**config.mk**
```make
export PLATFORM = asap7
export DESIGN_NAME = fetch_stage
export DESIGN_NICKNAME = d
export VERILOG_FILES = /design/src/rtl/fetch_stage.sv
export SDC_FILE = /design/constraint.sdc
export NUM_CORES = 1
export LEC_CHECK = 0
export ABC_AREA = 1
export CORE_MARGIN = 2
export CORE_UTILIZATION = 40
export CORNER = WC
export CTS_CLUSTER_SIZE = 10
export DETAILED_ROUTE_END_ITERATION = 10
export DONT_BUFFER_PORTS = 1
export GPL_TIMING_DRIVEN = 0
export SLEW_MARGIN = 20
export SYNTH_ARGS = -nofsm -noshare
export SYNTH_HDL_FRONTEND = slang
export SYNTH_SLANG_ARGS = --single-unit
```
**constraint.sdc**
```tcl
# times in ps, capacitances in fF
create_clock -name clk -period 900 [get_ports clk]
set_input_delay 135 -clock clk [delete_from_list [all_inputs] [get_ports clk]]
set_output_delay 135 -clock clk [all_outputs]
set_load 2 [all_outputs]
```
**src/rtl/fetch_stage.sv**
```systemverilog
// fetch_stage
//   Instruction-fetch stage directly upstream of a combinational IMEM.
//   Owns the PC register, presents it to IMEM, and captures
//   {pc, pc+4, instruction} into the IF/ID pipeline register.
//   Decode/hazard stalls hold the stage; EX-stage redirects
//   (jal/jalr/taken branch) reload the PC and flush the single IF/ID slot.
//
// Optional feature macro: FETCH_MISALIGN_TRAP_EN
//   When defined, a redirect whose target has bit 1 set raises a sticky
//   misalign trap and freezes fetch until reset. When undefined, the two
//   low target bits are forced to zero and the trap ports are absent.
//
// Parameters
//   RESET_PC       PC loaded on reset.
//   NOP_INSTR      Bubble word placed in IF/ID on reset and flush.
//
// Ports
//   clk            Rising-edge clock.
//   rst            Asynchronous, active-high reset.
//   stall_i        Hold PC and IF/ID contents this cycle.
//   redirect_i     Load redirect_pc_i into the PC and flush IF/ID.
//   redirect_pc_i  Redirect target byte address.
//   imem_pc_o      Byte address to IMEM (the PC register).
//   imem_instr_i   Instruction word returned by IMEM.
//   ifid_pc_o      PC of the captured instruction.
//   ifid_pc4_o     ifid_pc_o + 4 (link value).
//   ifid_instr_o   Captured instruction.
//   ifid_valid_o   IF/ID slot holds a real instruction.
//   misalign_o     Sticky misaligned-redirect flag (macro only).
//   misalign_pc_o  Offending redirect target (macro only).
module fetch_stage #(
    parameter logic [31:0] RESET_PC  = 32'h0000_0000,
    parameter logic [31:0] NOP_INSTR = 32'h0000_0013
) (
    input  logic        clk,
    input  logic        rst,
    input  logic        stall_i,
    input  logic        redirect_i,
    input  logic [31:0] redirect_pc_i,
    output logic [31:0] imem_pc_o,
    input  logic [31:0] imem_instr_i,
    output logic [31:0] ifid_pc_o,
    output logic [31:0] ifid_pc4_o,
    output logic [31:0] ifid_instr_o,
`ifdef FETCH_MISALIGN_TRAP_EN
    output logic        ifid_valid_o,
    output logic        misalign_o,
    output logic [31:0] misalign_pc_o
`else
    output logic        ifid_valid_o
`endif
);

`ifdef FETCH_MISALIGN_TRAP_EN
    typedef enum logic [1:0] {BOOT, RUN, HALT} state_t;
`else
    typedef enum logic [1:0] {BOOT, RUN} state_t;
`endif

    state_t      state_q, state_d;
    logic [31:0] pc_q, pc_d;
    logic [31:0] ifid_pc_q, ifid_pc_d;
    logic [31:0] ifid_pc4_q, ifid_pc4_d;
    logic [31:0] ifid_instr_q, ifid_instr_d;
    logic        ifid_valid_q, ifid_valid_d;
    logic [31:0] pc_plus4;
    logic [31:0] target;

    assign pc_plus4 = pc_q + 32'd4;

`ifdef FETCH_MISALIGN_TRAP_EN
    logic        misalign_q, misalign_d;
    logic [31:0] misalign_pc_q, misalign_pc_d;

    assign target = {redirect_pc_i[31:1], 1'b0};
`else
    assign target = {redirect_pc_i[31:2], 2'b00};
`endif

    always_ff @(posedge clk or posedge rst) begin
        if (rst) begin
            state_q      <= BOOT;
            pc_q         <= RESET_PC;
            ifid_pc_q    <= '0;
            ifid_pc4_q   <= '0;
            ifid_instr_q <= NOP_INSTR;
            ifid_valid_q <= 1'b0;
`ifdef FETCH_MISALIGN_TRAP_EN
            misalign_q    <= 1'b0;
            misalign_pc_q <= '0;
`endif
        end else begin
            state_q      <= state_d;
            pc_q         <= pc_d;
            ifid_pc_q    <= ifid_pc_d;
            ifid_pc4_q   <= ifid_pc4_d;
            ifid_instr_q <= ifid_instr_d;
            ifid_valid_q <= ifid_valid_d;
`ifdef FETCH_MISALIGN_TRAP_EN
            misalign_q    <= misalign_d;
            misalign_pc_q <= misalign_pc_d;
`endif
        end
    end

    // Priority in RUN: redirect > stall > advance. A flush keeps the old
    // pc/pc4 fields; only valid and the instruction word are bubbled.
    always_comb begin
        state_d      = state_q;
        pc_d         = pc_q;
        ifid_pc_d    = ifid_pc_q;
        ifid_pc4_d   = ifid_pc4_q;
        ifid_instr_d = ifid_instr_q;
        ifid_valid_d = ifid_valid_q;
`ifdef FETCH_MISALIGN_TRAP_EN
        misalign_d    = misalign_q;
        misalign_pc_d = misalign_pc_q;
`endif
        case (state_q)
            BOOT: begin
                // PC held one cycle so IMEM output settles; EX cannot
                // hold a valid redirect yet, so it is dropped.
                state_d = RUN;
            end
            RUN: begin
                if (redirect_i) begin
                    ifid_instr_d = NOP_INSTR;
                    ifid_valid_d = 1'b0;
`ifdef FETCH_MISALIGN_TRAP_EN
                    if (redirect_pc_i[1]) begin
                        misalign_d    = 1'b1;
                        misalign_pc_d = target;
                        state_d       = HALT;
                    end else begin
                        pc_d = target;
                    end
`else
                    pc_d = target;
`endif
                end else if (!stall_i) begin
                    ifid_pc_d    = pc_q;
                    ifid_pc4_d   = pc_plus4;
                    ifid_instr_d = imem_instr_i;
                    ifid_valid_d = 1'b1;
                    pc_d         = pc_plus4;
                end
            end
`ifdef FETCH_MISALIGN_TRAP_EN
            HALT: begin
                // Frozen until reset; IF/ID already holds the bubble.
                state_d = HALT;
            end
`endif
            default: state_d = BOOT;
        endcase
    end

    assign imem_pc_o    = pc_q;
    assign ifid_pc_o    = ifid_pc_q;
    assign ifid_pc4_o   = ifid_pc4_q;
    assign ifid_instr_o = ifid_instr_q;
    assign ifid_valid_o = ifid_valid_q;
`ifdef FETCH_MISALIGN_TRAP_EN
    assign misalign_o    = misalign_q;
    assign misalign_pc_o = misalign_pc_q;
`endif

endmodule

```
# Yosys cells after proc, flatten, opt, wreduce, memory -nomap -nowiden
# Cells that the tools add are included.
classes:
  add_sub_neg: 1
  n_eq_ne: 2
  muxes: 7
  bitwise: 2
  n_reduce_logical: 3
op_table:
  columns: ["op", "n"]
  rows:
  - ["32-bit two-way mux", 4]
  - ["32-bit by 3-bit adder with 32-bit output, second input constant", 1]
  - ["2-bit case mux with 2 select lines", 1]
  - ["3-bit AND reduction", 1]
  - ["2-bit by 1-bit equality test with 1-bit output, second input constant", 1]
  - ["2-bit logical NOT", 1]
  - ["1-bit two-way mux", 2]
  - ["2-bit by 1-bit != test with 1-bit output, second input constant", 1]
  - ["1-bit NOT", 2]
  - ["2-bit AND reduction", 1]
word_totals:
  reg_bits: 131
  inputBits: 68
  output_inout_bits: 129
  elab_cells: 21

# Depth between registers and ports, before layout
# Gate-level depths: netlist of run 1.
depth:
  depth_word: 3
  ltp_mapped: 9
  ltp_nobuf: 8

# Worst setup path before layout of run 1
# OpenSTA, ideal clock, no wires.
synth_timing:
  kind: "input to register"
  from: "input port redirect_i"
  to: "register ifid_pc4_q[20] (netlist: ifid_pc4_o[20])"
  setup_time_ps: 33.8
  arrival_ps: 416.1
  t_required_ps: 866.2
  setup_slack_ps: 450.2
  path_stages: 9
  n_path_buf: 3
  cell_sequence: "BUFx6f > INVx3 > AO21x1 > BUFx2 > NOR2x2 > INVx2 > BUFx3 > NAND2x1 > AND2x2"
synth_via:
  elab_chain_cells: 2
synth_lines:
  columns: ["element", "line", "source"]
  rows:
  - ["start: declaration", "38", "input logic redirect_i,"]
  - ["1-bit NOT (no source line)", null, null]
  - ["3-bit AND reduction (no source line)", null, null]
  - ["end signal: assignment", "96", "ifid_pc4_q <= ifid_pc4_d;"]
  - ["end: declaration", "63", "logic [31:0] ifid_pc4_q, ifid_pc4_d;"]
# Every way passes these cells.
# A chain may end at the register's enable or synchronous reset.

# Final worst setup path of run 1
layout_timing:
  from: "register pc_q[6] (netlist: imem_pc_o[6])"
  to: "register ifid_pc4_q[19] (netlist: ifid_pc4_o[19])"
layout_via:
  elab_chain_cells: 1
layout_lines:
  columns: ["element", "line", "source"]
  rows:
  - ["start: declaration", "61", "logic [31:0] pc_q, pc_d;"]
  - ["start signal: assignment", "94", "pc_q <= pc_d;"]
  - ["32-bit by 3-bit adder with 32-bit output", "69", "assign pc_plus4 = pc_q + 32'd4;"]
# Every way passes these cells.

==> summary.txt, run 1 <==
Clock network
  – Clock insertion delay at the later pin of the skew report: 126 ps
  – CTS sink count: 124
  – Max clock buf depth: 2
  – Post-CTS Hold Buffers: 1
  – CTS tree: done
  – Num CTS Buffers: 17
  – H-tree depth: 4
  – CTS clk-pin slew, worst paths: 24 ps
  – Post_cts resized: 0
  – CTS root buffer: BUFx4
  – Postcts setup bufs: 0

Floorplanning
  – Area of the die: 387 um^2
  – Initial Utilization: 40.9%
  – Row cnt: 57
  – Die height: 19.7 um
  – Core Area: 240 um^2
  – I/O pin count: 197
  – Die Wd: 19.7 um

Logic synthesis
  – Register area share after synthesis: 47.8%
  – Netlist Area Pre-Place: 98.3 um^2
  – YS warnings: 1
  – Synth unique cells: 32
  – Synthesized area per cell: 0.141 um^2
  – Synth Register Bits: 124
  – Synthesized netlist cell count: 699

Finish
  – Commonest non-fill, non-tap cell in the layout: INVx1
  – Layout area overhead: 16.7%
  – Final Non-Filler Cells: 979
  – NumNets Final: 920
  – Most frequent cells in the layout: INVx1, TIEHIx1, DFFASRHQNx1, NOR2x1, AO21x1
  – Share of cells above drive strength 1: 16.3%
  – Design Area, Final: 115 um^2
  – Finished Core Util: 47.8%
  – Antenna diode count: 0

Worst hold path
  – Worst hold path type: primary input to register

Global route
  – First-pass GRT wire length: 3800 um
  – Total track usage: 8.12%
  – Largest net degree at the start of global routing: 29
  – Total gr overflow: 0
  – Vias in the first global route: 6005

Drt
  – M3 wire length: 1110 um
  – DR vias/cell: 6.81
  – M2 WL: 1010 um
  – Drt total wl: 2630 um
  – Drc violations: 0
  – Wire per inst: 2.69 um
  – DR WL M4: 375 um
  – Via count: 6666
  – Initial DRC count: 77
  – First-pass detailed-route iteration total: 3
  – DRT antenna net count: 0

Pwr
  – Comb power frac: 27.7%
  – Clock power frac: 34.0%
  – Leakage: 946 nW
  – Switch share: 38.0%
  – Pwr/cell area: 3440 nW/um^2
  – Worst vdd ir: 1060 uV
  – Reg power frac: 38.3%
  – Internal: 0.244 mW
  – Pwr Total: 0.395 mW
  – Psw: 0.150 mW

Critical path
  – Setup CP Type: register to register
  – CP Launch Type: register
  – WP data arrival: 565 ps
  – WP buf/inv: 0
  – Critical path endpoint category: register
  – Crit-path slowest cell: DFFASRHQNx1
  – Crit path max-delay family: simple AND/OR/NAND/NOR gates
  – Critical path fanouts, max: 5
  – Delay of the slowest critical-path stage: 121 ps
  – CP most frequent cell: NAND2x1
  – Worst R2R Setup Slack: 428 ps
  – Crit-path cells: NOR2x1 -> NAND2x1 -> NOR2x2 -> NAND2x1 -> OR2x2 -> AND2x2 -> AO21x1
  – CP Data Required Time: 993 ps

Placed design
  – Place WS: 401 ps
  – Placed Cells: 946
  – Port buffer count: 0
  – DP Area: 109 um^2
  – DP HPWL: 2070 um
  – Gpl congestion: 0.565

STA
  – Worst-margin pin slew: 122 ps
  – Worst hold slack: 12.1 ps
  – Worst slew margin: 61.9%
  – Fmax: 2120 MHz
  – Post-layout min period: 472 ps
  – Setup tns final: 0 ps
  – RSZ-0062 raised after global routing: no
  – Clock Skews: 9.12 ps
  – Final period utilization: 52.5%
  – Final worst slack: 428 ps
  – Fin. max-slew vios: 0
  – Final Setup Violations: 0
  – Hold Violations, Final: 0

Run
  – Max-Cap Viols: 0

Status
  – Run status: completed
## cell type report
cell class                 count  area (um^2)
fill                        1304          125
sequential                   124         47.0
inverter                     132         5.89
buffer                        42         3.53
clock inverter                15         2.65
timing repair buffer           5         1.36
multi-input combinational    399         41.8
clock buffer                  17         3.37
tie                          131         5.73
tap                          114         3.32
## path summary, 6_finish.rpt
kind,from,end,depth (start not counted)
hold reg to reg,ifid_pc4_o[27],ifid_pc4_o[27],1
setup reg to reg,imem_pc_o[6],ifid_pc4_o[19],7
setup / recovery,imem_pc_o[6],ifid_pc4_o[19],7
hold / removal,imem_instr_i[26],ifid_instr_o[26],1
min in group asynchronous,rst,ifid_instr_o[2],2
max in group asynchronous,rst,ifid_instr_o[0],4
## metal layers
metal	global-route usage (%)	vias up	share of wire (%)
M1	-	2356	-
M2	18.1	3738	38
M3	14.2	463	42
M4	4.96	109	14
M5	2.93	0	5.4
M6	0	0	0
M7	0	-	0
## power by group through the flow
stage	sequential, mW	clock (mW)	combinational [mW]
2_1_floorplan	0.152	0	0.0946
3_3_place_gp	0.154	0	0.109
3_5_place_dp	0.154	0	0.111
4_1_cts	0.152	0.136	0.111
5_1_grt	0.153	0.141	0.117
6_report	0.151	0.134	0.109
## cell families after synthesis
logic type	share of synthesized area (%)
AND/OR/NAND/NOR	19.4
buffers and inverters	9.54
flip-flops	47.8
other	0.0890
XOR/XNOR	2.45
AO/OA/AOI/OAI	20.7
## flip-flops by register name (all words and copies together) (netlist names)
signal        flops
ifid_valid_o      1
imem_pc_o        30
ifid_pc4_o       30
ifid_pc_o        30
state_q           1
ifid_instr_o     32
## worst reg2reg max path, stage delays in order (launching register included)
cell and delay [ps]:
DFFASRHQNx1 121, NOR2x1 46, NAND2x1 64, NOR2x2 51
NAND2x1 53, OR2x2 49, AND2x2 30, AO21x1 27
## synth_stat cells (all sizes together)
library cell,count,area share (%)
OA21,10,1.0
NOR2,100,9.1
TIEHI,1,0.044
BUF,42,3.6
AND3,1,0.089
OAI21,33,3.9
AO21,68,6.1
XOR2,15,2.4
NAND3,3,0.49
AND2,12,1.1
OAI22,4,0.59
NOR3,15,2.4
DFFASRHQN,124,48
OR2,3,0.27
TIELO,1,0.044
INV,132,5.9
AOI22,6,0.89
NAND2,65,5.8
AND4,1,0.10
OA211,1,0.12
AO31,1,0.24
OA22,3,0.44
AOI21,29,3.4
AO22,29,4.0
No activity file was read; power rests on OpenSTA's default activity.
==> run 2: changes to the inputs <==
- clock period: 900 -> 400 ps (I/O delays scaled with it)
==> run 2 against run 1 <==
  * The flow now finishes with violations (negative setup slack)
  * Cell area is 14% higher
  * Final cell count is 21% higher
  * Non-clock buffer count is 205 higher
  * Critical path depth stayed put
  * Register-to-register slack worse by 440 ps
  * Flip-flop and latch count stayed put
  * Routed wire length is 6.9% higher
  * Combinational power grew to 2.7 times the previous value
  * Die area stayed put
  * Clock skew is 0.97 ps lower
==> summary.txt, run 2 (same netlist as run 1, synthesis figures left out) <==
Status
  – Run status: finished, violations left
  – Failing checks: negative setup slack

Clock network
  – CTS sink count: 124 (unchanged)
  – Num CTS Buffers: 17 (unchanged)
  – H-tree depth: 4 (unchanged)
  – Max clock buf depth: 2 (unchanged)
  – CTS clk-pin slew, worst paths: 23 ps (about the same)
  – Clock insertion delay at the later pin of the skew report: 125 ps (about the same)
  – CTS root buffer: BUFx4
  – CTS tree: done

STA
  – Fin. max-slew vios: 0 (unchanged)
  – Fmax: 2450 MHz (+16%)
  – Final Setup Violations: 11 (+11)
  – Worst slew margin: 30.8% (-31 points)
  – Setup tns final: -43.2 ps (-43.2 ps)
  – Final period utilization: 102% (+49 points)
  – Post-layout min period: 407 ps (-64.7 ps)
  – Final worst slack: -7.42 ps (-435 ps)
  – RSZ-0062 raised after global routing: yes
  – Worst-margin pin slew: 222 ps (+99.8 ps)
  – Clock Skews: 8.15 ps (-0.970 ps)
  – Worst hold slack: 11.8 ps (-0.327 ps)
  – Hold Violations, Final: 0 (unchanged)

Floorplanning
  – Die Wd: 19.7 um (unchanged)
  – Core Area: 240 um^2 (unchanged)
  – I/O pin count: 197 (unchanged)
  – Row cnt: 57 (unchanged)
  – Die height: 19.7 um (unchanged)
  – Initial Utilization: 40.9% (unchanged)
  – Area of the die: 387 um^2 (unchanged)

Global route
  – Largest net degree at the start of global routing: 56 (+93%)
  – Total track usage: 8.61% (+0.49 points)
  – GRT busiest layer: M2
  – Total gr overflow: 0 (unchanged)
  – First-pass GRT wire length: 4120 um (+8.2%)
  – M3 usage in global routing: 16.1% (+1.8 points)
  – M2 usage: 19.1% (+1.0 points)
  – Vias in the first global route: 6901 (+15%)
  – GR Layer Usage M4: 4.70% (-0.26 points)

Finish
  – Finished Core Util: 54.6% (+6.8 points)
  – NumNets Final: 1125 (+22%)
  – Share of cells above drive strength 1: 34.3% (+18 points)
  – Largest register FFs: 32 (unchanged)
  – Most frequent cells in the layout: BUFx2, INVx1, TIEHIx1, DFFASRHQNx1, NOR2x1
  – Antenna diode count: 0 (unchanged)
  – # fillers: 1261 (-3.3%)
  – Commonest non-fill, non-tap cell in the layout: BUFx2
  – Layout area overhead: 33.3%

Worst hold path
  – Worst hold path type: primary input to register

Pwr
  – Leakage: 1190 nW (+26%)
  – Worst vdd ir: 2570 uV (+140%)
  – Pwr/cell area: 7240 nW/um^2 (+110%)

Critical path
  – CP most frequent cell: NOR2x1
  – CP Launch Type: register
  – Crit-path cells: NOR2x1 -> NAND2x1 -> NOR2x1 -> BUFx3 -> AND4x2 -> NOR3x1 -> OAI21x1
  – Crit-path slowest cell: DFFASRHQNx1
  – Critical path fanouts, max: 4 (-1)
  – Delay of the slowest critical-path stage: 123 ps (+2 ps)
  – Critical path endpoint category: register
  – WP data arrival: 498 ps (-67 ps)
  – CP Data Required Time: 490 ps (-503 ps)
  – Setup CP Type: register to register

Drt
  – DR vias/cell: 6.53 (-4.1%)
  – Initial DRC count: 117 (+52%)
  – DRT antenna net count: 0 (unchanged)
  – First-pass detailed-route iteration total: 4 (+1)
  – Wire per inst: 2.38 um (-12%)
  – Via count: 7729 (+16%)
  – Drt total wl: 2820 um (+6.9%)
  – Drc violations: 0 (unchanged)

Placed design
  – Port buffer count: 0 (unchanged)
  – Place WS: -37.1 ps (-439 ps)
  – Gpl congestion: 0.564 (-0.18%)
  – DP HPWL: 2040 um (-1.6%)

Run
  – Max-Cap Viols: 0 (unchanged)
-- run 2: cell types whose count changed in the layout (fill, tap and decap cells not counted), sizes merged --
cell and change:
INV -3, BUF +209, CKINVDC -1
-- run 2: final timing paths --
kind	startpoint	endpoint	slack [ps]	cells after the start
worst min-delay path	redirect_i	imem_pc_o[10]	12	4
worst min register to register	ifid_pc4_o[27]	ifid_pc4_o[27]	82	1
worst max-delay path	imem_pc_o[12]	imem_pc_o[21]	-7	7
min in group asynchronous	rst	ifid_pc4_o[29]	30	5
worst max register to register	imem_pc_o[12]	imem_pc_o[21]	-7	7
max in group asynchronous	rst	ifid_pc4_o[18]	249	6
-- run 2: per-layer routing --
metal | vias up | wire (um)
M2 | 4333 | 1040
M4 | 106 | 401
M1 | 2766 | -
M7 | - | 0
M6 | 0 | 0
M5 | 0 | 114
M3 | 524 | 1260
-- run 2: critical path, delay by kind of cell (launching register included) --
kind,cells,cell delay (ps)
flops,1,123
simple gates,5,187
buf+inv,1,38
compound gates,1,23
-- run 2: timing repair --
action	4_1_cts	5_1_grt
endpoints found under the setup margin	43	39
pin swaps	20	21
setup buffers	21	13
hold buffers	172	2
endpoints found under the hold margin	131	4
gates resized for setup	14	12
-- run 2: cell type report --
class	instances	area [um^2]	area share, %
tie	131	5.73	4.37
multi-input combinational	399	43.0	32.8
clock buffer	21	4.18	3.19
clock inverter	11	1.97	1.50
tap	114	3.32	2.54
inverter	132	5.98	4.56
timing repair buffer	210	16.3	12.4
sequential	124	47.0	35.9
buffer	42	3.60	2.75
-- run 2: where the power goes --
group	switching [mW]	internal, mW
Combinational	0.173	0.117
Sequential	0.0354	0.302
Clock	0.136	0.184
-- run 2: through the flow --
stage               area, um^2  std cells  total power [mW]
detailed placement         108        944             0.593
floorplan                  104        828             0.554
finish                     131       1184             0.949
CTS                        129       1169             0.951
global route               131       1184             0.984
global placement           108        942             0.591
